$ cat src/rtl/phone_disp_scroll.sv
// Scrolling 8-digit window over an 11-digit BCD phone number, driving a
// multiplexed common-anode 7-segment display; a keypress parks the window on the newest digits.
//
// state  | meaning
// -------+-----------------------------------------------------------
// SCROLL | window advances one digit per scroll tick, wrapping 3 -> 0
// HOLD   | window parked at offset 3 until hold_cnt scroll ticks pass
module phone_disp_scroll #(
   parameter int SCAN_DIV   = 50_000,
   parameter int SCROLL_DIV = 25_000_000,
   parameter int HOLD_TICKS = 4
) (
   input  logic        clk,
   input  logic        rst_n,
   input  logic        key_flag,
   input  logic [43:0] phone_number,
   output logic [7:0]  seg,
   output logic [7:0]  sel,
   output logic [1:0]  win_offset
);

   localparam int SCAN_W   = (SCAN_DIV > 1) ? $clog2(SCAN_DIV) : 1;
   localparam int SCROLL_W = (SCROLL_DIV > 1) ? $clog2(SCROLL_DIV) : 1;
   localparam int HOLD_W   = (HOLD_TICKS > 0) ? $clog2(HOLD_TICKS + 1) : 1;

   localparam logic [SCAN_W-1:0]   SCAN_LAST   = SCAN_W'(SCAN_DIV - 1);
   localparam logic [SCROLL_W-1:0] SCROLL_LAST = SCROLL_W'(SCROLL_DIV - 1);
   localparam logic [HOLD_W-1:0]   HOLD_LOAD   = HOLD_W'(HOLD_TICKS);

   typedef enum logic {
      ST_SCROLL = 1'b0,
      ST_HOLD   = 1'b1
   } state_t;

   logic [SCAN_W-1:0]   scan_cnt;
   logic [SCROLL_W-1:0] scroll_cnt;
   logic                scan_tick;
   logic                scroll_tick;
   logic [2:0]          pos;

   state_t              state_q;
   state_t              state_d;
   logic [1:0]          win_q;
   logic [1:0]          win_d;
   logic [HOLD_W-1:0]   hold_q;
   logic [HOLD_W-1:0]   hold_d;

   logic [3:0]          digit_idx;
   logic [3:0]          digit;

   function automatic logic [7:0] seg_decode(input logic [3:0] d);
      logic [7:0] s;
      case (d)
         4'd0:    s = 8'hC0;
         4'd1:    s = 8'hF9;
         4'd2:    s = 8'hA4;
         4'd3:    s = 8'hB0;
         4'd4:    s = 8'h99;
         4'd5:    s = 8'h92;
         4'd6:    s = 8'h82;
         4'd7:    s = 8'hF8;
         4'd8:    s = 8'h80;
         4'd9:    s = 8'h90;
         default: s = 8'hFF;
      endcase
      return s;
   endfunction

   assign scan_tick   = (scan_cnt == SCAN_LAST);
   assign scroll_tick = (scroll_cnt == SCROLL_LAST);

   always_ff @(posedge clk or negedge rst_n) begin
      if (!rst_n) begin
         scan_cnt <= '0;
         pos      <= 3'd0;
      end else if (scan_tick) begin
         scan_cnt <= '0;
         pos      <= pos + 3'd1;
      end else begin
         scan_cnt <= scan_cnt + SCAN_W'(1);
      end
   end

   // Clearing on key_flag makes the hold last exactly HOLD_TICKS full periods.
   always_ff @(posedge clk or negedge rst_n) begin
      if (!rst_n) begin
         scroll_cnt <= '0;
      end else if (key_flag || scroll_tick) begin
         scroll_cnt <= '0;
      end else begin
         scroll_cnt <= scroll_cnt + SCROLL_W'(1);
      end
   end

   always_ff @(posedge clk or negedge rst_n) begin
      if (!rst_n) begin
         state_q <= ST_SCROLL;
         win_q   <= 2'd0;
         hold_q  <= '0;
      end else begin
         state_q <= state_d;
         win_q   <= win_d;
         hold_q  <= hold_d;
      end
   end

   always_comb begin
      state_d = state_q;
      win_d   = win_q;
      hold_d  = hold_q;
      if (key_flag) begin
         state_d = ST_HOLD;
         win_d   = 2'd3;
         hold_d  = HOLD_LOAD;
      end else begin
         case (state_q)
            ST_SCROLL: begin
               if (scroll_tick) begin
                  win_d = (win_q == 2'd3) ? 2'd0 : win_q + 2'd1;
               end
            end
            ST_HOLD: begin
               win_d = 2'd3;
               if (scroll_tick) begin
                  if (hold_q <= HOLD_W'(1)) begin
                     state_d = ST_SCROLL;
                     win_d   = 2'd0;
                     hold_d  = '0;
                  end else begin
                     hold_d = hold_q - HOLD_W'(1);
                  end
               end
            end
            default: begin
               state_d = ST_SCROLL;
               win_d   = 2'd0;
               hold_d  = '0;
            end
         endcase
      end
   end

   assign digit_idx = {2'b00, win_q} + {1'b0, pos};

   // Indices past 10 cannot occur (w<=3, p<=7) but decode to blank anyway.
   always_comb begin
      digit = 4'hF;
      for (int i = 0; i < 11; i++) begin
         if (digit_idx == 4'(i)) begin
            digit = phone_number[4*i +: 4];
         end
      end
   end

   always_ff @(posedge clk or negedge rst_n) begin
      if (!rst_n) begin
         seg <= 8'hFF;
         sel <= 8'hFF;
      end else begin
         seg <= seg_decode(digit);
         sel <= ~(8'h80 >> pos);
      end
   end

   assign win_offset = win_q;

endmodule

$ cat config.mk
export PLATFORM = asap7
export DESIGN_NAME = phone_disp_scroll
export DESIGN_NICKNAME = d
export VERILOG_FILES = /design/src/rtl/phone_disp_scroll.sv
export SDC_FILE = /design/constraint.sdc
export NUM_CORES = 1
export LEC_CHECK = 0
export ABC_AREA = 0
export BUFFER_PORTS_ARGS = -buffer_cell BUFx2_ASAP7_75t_R
export CORE_ASPECT_RATIO = 1.25
export CORE_MARGIN = 2.5
export CORE_UTILIZATION = 50
export CORNER = WC
export DETAILED_ROUTE_END_ITERATION = 7
export HOLD_SLACK_MARGIN = 15.0
export PLACE_DENSITY = 0.79
export RECOVER_POWER = 50
export SKIP_CTS_REPAIR_TIMING = 1
export SLEW_MARGIN = 20
export SYNTH_ARGS = -nofsm -noshare
export SYNTH_HDL_FRONTEND = slang
export SYNTH_SLANG_ARGS = --single-unit
$ cat constraint.sdc
# times in ps, capacitances in fF
create_clock -name clk -period 2050 [get_ports clk]
set_input_delay 102.5 -clock clk [delete_from_list [all_inputs] [get_ports clk]]
set_output_delay 102.5 -clock clk [all_outputs]
set_load 2 [all_outputs]
Yosys cells after proc, flatten, opt, wreduce, memory -nomap -nowiden
Memories as Yosys holds them, arrays and structs flattened. A register that Yosys moved wholly into a read port is not among the register bits.
Cells that the tools add are included.
W data, S select, Z words.
Word-level totals
  flip-flop bits (word level): 66
  bits in read-only memories: 112
  bits of input ports: 47
  output and inout port bits: 18
  memories kept: 1
Memory list
  (no name shown): depth 16, width 7, read ports 1, clocked after Yosys merged registers in 1, wr ports 0, RTL line 53  | case (d)
Operators by class
  add/sub/neg operators: 6
  $lt $le $gt $ge: 1
  equality and inequality tests: 14
  shift operators: 1
  muxes and demuxes: 27
  bitwise logic cells: 2
  reductions and logical operators: 6
Operator list (number)
  $mux W4: 11
  $add A25 B1 Y25 const B: 1
  $eq A25 B25 Y1 const B: 1
  $mux W25: 1
  $add A16 B1 Y16 const B: 1
  $eq A16 B16 Y1 const B: 1
  $eq A4 B3 Y1 const B: 4
  $mux W16: 1
  $eq A4 B4 Y1 const B: 3
  $mux W3: 4
  $mux W2: 5
  $eq A4 B2 Y1 const B: 2
  $not A8 Y8: 1
  $shr A8 B3 Y8 const A: 1
  $add A2 B3 Y4: 1
  $eq A4 B1 Y1 const B: 1
  $logic_not A4 Y1: 1
  $mux W1: 4
  $pmux W2 S2: 1
  $reduce_bool A2 Y1: 2
  $add A3 B1 Y3 const B: 1
  $le A3 B1 Y1 const B: 1
  $ne A3 B3 Y1 const B: 1
  $sub A3 B1 Y3 const B: 1
  6 further kinds: 6

Depth between registers and ports, before layout
Gate-level depths: netlist of the first run.
  word-level depth: 13
  mapped depth: 12

Least setup slack after synthesis of the first run
No wires, ideal clock.
  kind: reg2reg
  start: register pos[1]
  end: register seg[0]
  setup time: 34.5 ps
  arrival: 656.8 ps
  required time: 2015.5 ps
  slack: 1358.7 ps
  cell stages (with the launch flop): 13
  clock period less this slack: 691.3 ps
  path through: DFFASRHQNx1 BUFx2 INVx1 FAx1 BUFx2 XNOR2x2 BUFx2 OR4x1 AND3x1 AO221x1 OAI21x1 AND5x1 AO211x2
Between the ends
  longest elaborated chain between the ends: 13
  elaborated cells on any way between the ends: 23
RTL lines
  start: declaration: RTL line 39  | logic [2:0] pos;
  start signal: assignment: RTL line 78  | pos <= pos + 3'd1;
  $add A2 B3 Y4 (*): RTL line 143  | assign digit_idx = {2'b00, win_q} + {1'b0, pos};
  $logic_not A4 Y1: RTL line 149  | if (digit_idx == 4'(i)) begin
  $mux W4 (10 in series): RTL line 149
  $mux W4 (*): RTL line 149
  end: declaration: RTL line 17  | output logic [7:0] seg,
Every way passes the cells marked *; elsewhere a longest branch is shown, timed or not.
A chain may end at the register's enable or synchronous reset.

Final worst setup path of the first run
  start: register pos[1]
  end: register seg[3]
The elaborated chain is that of the path after synthesis.

==> qor.yml, run 1 <==
outcome: "finished, final reports clean"
min_to: "hold_q[0]$_DFFE_PN0P_"
synth_top_area_cell: "DFFASRHQNx1"
power.internal_mw: 0.0307
synthTopCellsByCount: "DFFASRHQNx1, AND3x1, INVx1, NAND2x1, OR3x1"
cts.root.buffer_cell: "BUFx4"
synth_seq_area_share: 0.452
die_h_um: 16.7
h-tree-depth: 3
yosysWarnings: 1
regToRegSetupSlack_ps: 1213
nNetsFinal: 550
hold_path.class: "input port to register"
gr-usage-all-layers: 0.0557
dr_wl_m4_um: 118
pwr-share-seq: 0.428
synth-main-ff-cell: "DFFASRHQNx1"
critPathKind: "register to register"
rsz0062_at_grt: "false"
hold_viol_final: 0
io_pins: 65
dp.cells: 575
syn_area_um2: 54.5
grt_pass1_vias: 3721
p_clk_frac: 0.448
wl_per_cell_um: 1.84
cts_sinks: 65
synth_seq_cells: 65
end_kind: "register"
finalCritPeriodShare: 0.408
drtIter0Drc: 126
finalWeightedCongestion: 0.539
cts.clk_slew.worst_paths_ps: 35
syn_to_final_growth_pct: 20.1
synthAdderAreaFrac: 0.00374
cap_viol_max_count: 0
max_slew_margin: 0.146
synth_comb_area_leader: "simple AND/OR/NAND/NOR gates"
syn_area_per_cell_um2: 0.145
holdWs_ps: 22.4
cts_tree: "built"
min_from: "key_flag"
via_count: 3870
rows: 42
comb_power_share: 0.124
hpwl_um: 876
setup_viol: 0
synthXorXnorAreaFrac: 0.0647
syn_inst: 376
ir_drop_uv: 358
crit_path_start_kind: "register"
ys_types: 36
critical_path_required_ps: 2133
synthSimpleGateAreaFrac: 0.305
layout_min_cycle_time_ps: 837
diodes: 0
layout-drive-gt1-share: 0.288
grt_overflow: 0
worst-r2r-cell-count: 10
leakage_nw: 673
wl_m3_um: 555
worstMarginPinSlew_ps: 273
post-route-drc-count: 0
clkLatencyLatePin_ps: 92
timing.rr.start: "pos[1]$_DFFE_PN0P_"
grt_pass1_wl_mm: 1.76
post_drt_via_cell_ratio: 6.55
fin_cells: 591
die_w_um: 14.3
coreArea_um2: 105
rr_endpoint: "seg[3]$_DFF_PN1_"
m2_length_um: 347
p_sw_mw: 0.0148
power_density_nw_per_um2: 706
synth_compound_area_frac: 0.119
firstDrtPassIters: 2
start_util: 0.518
drtAntennaViolNets: 0
max_freq_mhz: 1190
grt_max_degree: 36
cts_buffer_depth: 2
portBuffers: 63
async_flop_share: 1.00
yosysMostFrequentCell: "DFFASRHQNx1"
fin_tns_setup_ps: 0
synth_top_area_share: 0.452
die-area_um2: 239
worst_hold_path.num_cells: 2
yosys-top-cells-area: "DFFASRHQNx1, AND3x1, OR4x1, NAND2x1, OR3x1"
arrival_ps: 920
numCtsBuffers: 9
drt_wl_total_mm: 1.09
crit_fanout: 11
fin_worst_skew_ps: 6.38
drv_slew: 0
swShare: 0.321
metrics by stage:
step                      utilization  instance area, um2  power (mW)  setup WS [ps]
after floorplan                     -                57.4      0.0236           1359
after global placement          0.601                63.3      0.0260           1245
after detailed placement        0.603                63.5      0.0261           1224
after CTS                       0.622                65.5      0.0465           1218
after global routing            0.621                65.4      0.0479           1178
final                           0.621                65.4      0.0462           1213
power by group through the flow:
stage                     sequential [mW]  combinational (mW)  clock (mW)
after global placement             0.0203             0.00564           0
after CTS                          0.0198             0.00577      0.0210
after floorplan                    0.0203             0.00330           0
after global routing               0.0198             0.00611      0.0220
after detailed placement           0.0203             0.00576           0
final                              0.0198             0.00575      0.0207
state kept, by name, indices dropped and copies added, names as in the netlist:
signal,cells
scan_cnt,16
scroll_cnt,25
pos,3
win_offset,2
hold_q,3
seg,7
sel,8
state_q,1
cell families after synthesis:
| kind of cell | after synthesis |
|---|---|
| xor+xnor | 22 |
| compound gates | 51 |
| other cells | 1 |
| fa+ha+maj | 1 |
| buf+inv | 57 |
| simple gates | 179 |
| flops | 65 |
how the worst max path moves through the flow:
| stage | start | end | depth (start not counted) |
|---|---|---|---|
| after global placement | pos[1]$_DFFE_PN0P_ | seg[3]$_DFF_PN1_ | 10 |
| after CTS | pos[1]$_DFFE_PN0P_ | seg[3]$_DFF_PN1_ | 10 |
| after detailed placement | pos[1]$_DFFE_PN0P_ | seg[3]$_DFF_PN1_ | 10 |
| final | pos[1]$_DFFE_PN0P_ | seg[3]$_DFF_PN1_ | 10 |
| after floorplan | pos[1]$_DFFE_PN0P_ | seg[0]$_DFF_PN1_ | 12 |
| after global routing | pos[1]$_DFFE_PN0P_ | seg[3]$_DFF_PN1_ | 10 |
area by class of cell:
class                      count  area (um2)
clock buffer                  10        1.09
clock inverter                 6       0.831
fill                         560        39.9
inverter                      40        1.75
multi-input combinational    253        26.8
sequential                    65        24.6
tap                           84        2.45
tie                           66        2.89
timing repair buffer          67        4.97
layout by cell type (no fill, tap or decap), types with 2 or more instances in the layout:
master / n
OR3x1: 27
AOI211x1: 2
AND4x1: 11
OAI22x1: 2
OAI21x1: 12
INVx5: 2
AND5x1: 4
BUFx2: 65
AND2x2: 10
OR2x2: 13
OR5x1: 8
AO211x2: 2
DFFASRHQNx1: 65
BUFx4: 9
XOR2x2: 13
OA21x2: 8
INVx1: 40
AND3x1: 40
OA211x2: 2
NOR2x1: 11
AOI21x1: 4
TIEHIx1: 66
OR4x1: 26
AO221x1: 2
XNOR2x2: 9
AO21x1: 9
NAND2x1: 28
metal layers:
layer | track usage | vias up | share of wire
M5 | 0.0259 | 0 | 0.062
M3 | 0.112 | 206 | 0.51
M1 | - | 1512 | -
M6 | 0 | 0 | 0
M4 | 0.0288 | 51 | 0.11
M2 | 0.106 | 2101 | 0.32
M7 | 0 | - | 0
worst max-delay path, stage by stage, from the launching register on:
cell and delay [ps]:
DFFASRHQNx1 134, INVx1 61, FAx1 177, BUFx2 63, INVx1 59, OR4x1 56
AND5x1 63, AOI211x1 40, OR2x2 57, OA211x2 58, OR4x1 60
(Power assumes the default switching activity.)
==> run 2, diff against run 1 <==
--- a/config.mk
+++ b/config.mk
@@ -13,7 +13,7 @@
 export CORNER = WC
 export DETAILED_ROUTE_END_ITERATION = 7
 export HOLD_SLACK_MARGIN = 15.0
-export PLACE_DENSITY = 0.79
+export PLACE_DENSITY = 0.82
 export RECOVER_POWER = 50
 export SKIP_CTS_REPAIR_TIMING = 1
 export SLEW_MARGIN = 20
==> constraint.sdc (replaced) <==
# times in ps, capacitances in fF
create_clock -name clk -period 736 [get_ports clk]
set_input_delay 36.8 -clock clk [delete_from_list [all_inputs] [get_ports clk]]
set_output_delay 36.8 -clock clk [all_outputs]
set_load 2 [all_outputs]
==> run 2 against run 1 <==
  * Count of clock-buffer cells in the layout is 4 higher
  * Core utilization grew 0.47 points
  * Die area is the same
  * Sequential power increased to 2.8 times the previous value
  * Clock skew fell by 0.88 ps
  * Sequential share of layout area decreased by 0.28 points
  * Sequential cell count unchanged
  * Register-to-register slack got worse by 1200 ps
  * Global-route usage is 0.19 points higher
  * Cell count rose by 2.2%
  * Wire length increased by 7.3%
==> qor.yml, run 2 (synthesis gave the netlist of run 1 again) <==
cts_buffer_depth: 2
finalCritPeriodShare: 0.946
worstMarginPinSlew_ps: 176
layout_min_cycle_time_ps: 696
fin_worst_skew_ps: 5.50
via_count: 4029
crit_path_start_kind: "register"
fin_tns_setup_ps: 0
drv_slew: 0
finalWeightedCongestion: 0.562
hpwl_um: 906
cts.root.buffer_cell: "BUFx4"
critPathKind: "register to register"
drt_wl_total_mm: 1.17
gr-usage-all-layers: 0.0576
die-area_um2: 239
grt_overflow: 0
cts.clk_slew.worst_paths_ps: 30
h-tree-depth: 3
io_pins: 65
fin_cells: 604
final_cell_mix: "BUFx2, TIEHIx1, DFFASRHQNx1, INVx1, AND3x1"
max_freq_mhz: 1440
start_util: 0.518
leakage_nw: 684
dr_wl_m4_um: 108
cp_num_buf_inv: 2
numCtsBuffers: 9
critical-path-max-stage-delay_ps: 117
max_slew_margin: 0.449
path_delay_family: "simple AND/OR/NAND/NOR gates"
post_drt_via_cell_ratio: 6.67
final_common_cell: "BUFx2"
arrival_ps: 756
slowest_stage: "DFFASRHQNx1"
hold_viol_final: 0
syn_to_final_growth_pct: 21.0
diodes: 0
hold_path.class: "input port to register"
crit_chain: "INVx1 -> FAx1 -> INVx1 -> OR4x1 -> AND3x1 -> AO221x1 -> OAI21x1 -> AND5x1 -> AO211x2"
power_density_nw_per_um2: 1890
grt_pass1_vias: 3791
m2_length_um: 357
wl_m3_um: 624
setup_viol: 0
cts_tree: "built"
die_h_um: 16.7
top_register: "scroll_cnt"
ir_drop_uv: 1050
grt_pass1_wl_mm: 1.82
dp.cells: 580
nNetsFinal: 563
grt_max_degree: 42
cpMostUsedCell: "INVx1"
coreArea_um2: 105
critical_path_required_ps: 796
largest_reg_flops: 25
portBuffers: 63
drtIter0Drc: 128
layout-drive-gt1-share: 0.306
die_w_um: 14.3
n_fill_cell: 543
cap_viol_max_count: 0
rows: 42
layout_top_registers: "scroll_cnt: 25 flops, scan_cnt: 16 flops, sel: 8 flops"
firstDrtPassIters: 3
cts_sinks: 65
crit_fanout: 9
wl_per_cell_um: 1.93
end_kind: "register"
clkLatencyLatePin_ps: 89
rsz0062_at_grt: "false"
outcome: "finished, final reports clean"
post-route-drc-count: 0
drtAntennaViolNets: 0
==> run 2: area by class of cell <==
cell class	count	area, um2	share of cell area
well taps	84	2.45	0.0371
tie cells	66	2.89	0.0438
flip-flops and latches	65	24.6	0.374
clock buffers	14	1.41	0.0214
repair buffers	80	5.83	0.0884
clock inverters	2	0.146	0.00221
multi-input cells	253	26.8	0.407
inverters	40	1.75	0.0265
==> run 2: report_power, final <==
group	leakage, nW	total [mW]	internal, mW	switching (mW)
Combinational	517	0.0157	0.00662	0.00854
Sequential	141	0.0549	0.0541	0.000600
Clock	25.0	0.0541	0.0266	0.0275
==> run 2: worst register-to-register path, delay by kind of cell (launching register included) <==
kind	cells	stage delay, ps
simple gates	3	200
compound gates	3	144
flops	1	117
buf+inv	2	116
fa+ha+maj	1	90
==> run 2: final timing paths <==
path,start,slack (ps),cells after the start,end
worst max-delay path,win_offset[1]$_DFFE_PN0P_,40,9,seg[0]$_DFF_PN1_
worst min-delay path,key_flag,29,4,scroll_cnt[5]$_DFF_PN0_
worst max register to register,win_offset[1]$_DFFE_PN0P_,40,9,seg[0]$_DFF_PN1_
worst min register to register,scan_cnt[0]$_DFF_PN0_,96,0,scan_cnt[0]$_DFF_PN0_
max in group asynchronous,rst_n,528,5,scan_cnt[8]$_DFF_PN0_
min in group asynchronous,rst_n,48,4,seg[6]$_DFF_PN1_
==> run 2: per-layer routing <==
metal  global-route usage  share of wire  vias to the layer above
M2                  0.107           0.31                     2208
M7                      0              0                        -
M5                 0.0279          0.065                        0
M6                      0              0                        0
M4                 0.0226          0.093                       56
M3                  0.123           0.53                      227
M1                      -              -                     1538
==> run 2: stage by stage <==
stage | area [um2] | power (mW) | hold WS, ps | utilization | setup WS [ps]
3_5_place_dp | 63.8 | 0.0715 | 58.7 | 0.606 | 63.1
6_report | 65.9 | 0.125 | 28.9 | 0.626 | 39.7
4_1_cts | 65.4 | 0.124 | -41.5 | 0.621 | 46.7
2_1_floorplan | 57.4 | 0.0647 | -6.04 | - | 44.7
5_1_grt | 65.9 | 0.129 | 22.4 | 0.626 | 20.5
3_3_place_gp | 63.8 | 0.0713 | 58.9 | 0.606 | 89.3
==> run 3, diff against run 2 <==
--- a/config.mk
+++ b/config.mk
@@ -8,11 +8,12 @@
 export ABC_AREA = 0
 export BUFFER_PORTS_ARGS = -buffer_cell BUFx2_ASAP7_75t_R
 export CORE_ASPECT_RATIO = 1.25
-export CORE_MARGIN = 2.5
+export CORE_MARGIN = 1
 export CORE_UTILIZATION = 50
 export CORNER = WC
 export DETAILED_ROUTE_END_ITERATION = 7
 export HOLD_SLACK_MARGIN = 15.0
+export MAX_ROUTING_LAYER = M5
 export PLACE_DENSITY = 0.82
 export RECOVER_POWER = 50
 export SKIP_CTS_REPAIR_TIMING = 1
==> run 3 against run 2 <==
  * Combinational power barely moved
  * Clock power rose by 0.7%
  * Core utilization fell by 0.24 points
  * Maximum frequency rose by 4.5%
  * Global-route usage rose by 5.2 points
  * Sequential share of layout area rose by 0.14 points
==> qor.yml, run 3 (synthesis gave the netlist of run 1 again) <==
outcome: "finished, final reports clean"
max_freq_mhz: 1500
drtAntennaViolNets: 0
power_density_nw_per_um2: 1900
wl_per_cell_um: 1.72
fin_tns_setup_ps: 0
finalWeightedCongestion: 0.624
clkLatencyLatePin_ps: 90
crit_path_start_kind: "register"
rsz0062_at_grt: "false"
critical_path_required_ps: 795
fin_cells: 599
final_common_cell: "BUFx2"
timing.rr.start: "win_offset[1]$_DFFE_PN0P_"
cap_viol_max_count: 0
m2_length_um: 345
gr-usage-all-layers: 0.110
critPathKind: "register to register"
power_mw: 0.125
crit_fanout: 9
dp.cells: 579
wl_m3_um: 543
syn_to_final_growth_pct: 20.5
regToRegSetupSlack_ps: 70
rr_endpoint: "seg[0]$_DFF_PN1_"
hold_path.class: "input port to async pin"
grt_overflow: 0
hpwl_um: 797
p_clk_frac: 0.436
layout_setup_ws_ps: 69.7
cts_tree: "built"
cts.clk_slew.worst_paths_ps: 31
grt_pass1_vias: 3815
leakage_nw: 680
worst-r2r-cell-count: 9
post-route-drc-count: 0
layout_top_registers: "scroll_cnt: 25 flops, scan_cnt: 16 flops, sel: 8 flops"
cts_sinks: 65
max_slew_margin: 0.00927
grt_pass1_wl_mm: 1.70
comb_power_share: 0.124
ir_drop_uv: 873
portBuffers: 63
finalCritPeriodShare: 0.905
pre_cts_ws_ps: 74.0
end_kind: "register"
final_cell_mix: "BUFx2, TIEHIx1, DFFASRHQNx1, INVx1, AND3x1"
hold_viol_final: 0
drv_slew: 0
n_fill_cell: 566
rows: 42
drtIter0Drc: 124
h-tree-depth: 3
diodes: 0
die_w_um: 11.3
arrival_ps: 725
grt_max_degree: 47
p_sw_mw: 0.0363
swShare: 0.291
die-area_um2: 155
numCtsBuffers: 9
power.internal_mw: 0.0878
firstDrtPassIters: 5
worstMarginPinSlew_ps: 317
start_util: 0.518
drt_wl_total_mm: 1.03
dr_wl_m4_um: 86
top_register: "scroll_cnt"
cts.root.buffer_cell: "BUFx4"
via_count: 3972
fin_worst_skew_ps: 6.40
highest_layer: "M5"
pwr-share-seq: 0.440
coreArea_um2: 105
setup_viol: 0
die_h_um: 13.7
cts_buffer_depth: 2
layout_min_cycle_time_ps: 666
layout-drive-gt1-share: 0.299
io_pins: 65
post_drt_via_cell_ratio: 6.63
largest_reg_flops: 25
nNetsFinal: 560
run 3: cell types whose count changed in the layout (fill, tap and decap cells not counted):
cell,delta
BUFx2,-6
BUFx8,+1
INVx3,-1
INVx4,+1
run 3: worst max-delay path by stage:
stage	startpoint	endpoint	slack [ps]	cells past startpoint
2_1_floorplan	pos[1]$_DFFE_PN0P_	seg[0]$_DFF_PN1_	45	12
3_3_place_gp	win_offset[1]$_DFFE_PN0P_	seg[0]$_DFF_PN1_	90	9
3_5_place_dp	win_offset[1]$_DFFE_PN0P_	seg[0]$_DFF_PN1_	74	9
4_1_cts	win_offset[1]$_DFFE_PN0P_	seg[0]$_DFF_PN1_	69	9
5_1_grt	win_offset[0]$_DFFE_PN0P_	seg[0]$_DFF_PN1_	40	9
6_report	win_offset[1]$_DFFE_PN0P_	seg[0]$_DFF_PN1_	70	9
run 3: power by group through the flow:
stage / clock [mW] / combinational [mW] / sequential [mW]
after floorplan: 0 / 0.00836 / 0.0563
after global placement: 0 / 0.0149 / 0.0564
after detailed placement: 0 / 0.0151 / 0.0564
after CTS: 0.0548 / 0.0151 / 0.0549
after global routing: 0.0572 / 0.0164 / 0.0549
final: 0.0545 / 0.0154 / 0.0549
run 3: layout make-up:
class / instances / area [um2] / share of cell area
clock buffers: 12 / 1.37 / 0.0209
clock inverters: 2 / 0.160 / 0.00244
inverters: 40 / 1.75 / 0.0266
multi-input cells: 253 / 26.8 / 0.408
flip-flops and latches: 65 / 24.6 / 0.375
well taps: 84 / 2.45 / 0.0373
tie cells: 66 / 2.89 / 0.0439
repair buffers: 77 / 5.61 / 0.0854
run 3: worst max-delay path, stage by stage, from the launching register on:
cell	delay [ps]
DFFASRHQNx1	115
INVx1	44
FAx1	77
INVx1	61
OR4x1	82
AND3x1	36
AO221x1	51
OAI21x1	51
AND5x1	78
AO211x2	39
run 3: metal layers:
metal / global-route usage / up-vias
M1: - / 1530
M2: 0.172 / 2150
M3: 0.179 / 231
M4: 0.0228 / 61
M5: 0.0387 / 0
M6: - / 0
M7: - / -
run 3: through the flow:
stage / hold slack, ps / cell area [um2] / util
finish: 18.9 / 65.7 / 0.624
detailed placement: 57.0 / 63.8 / 0.605
CTS: -47.4 / 65.3 / 0.620
floorplan: -6.04 / 57.4 / -
global placement: 56.0 / 63.8 / 0.605
global route: 20.9 / 65.7 / 0.624
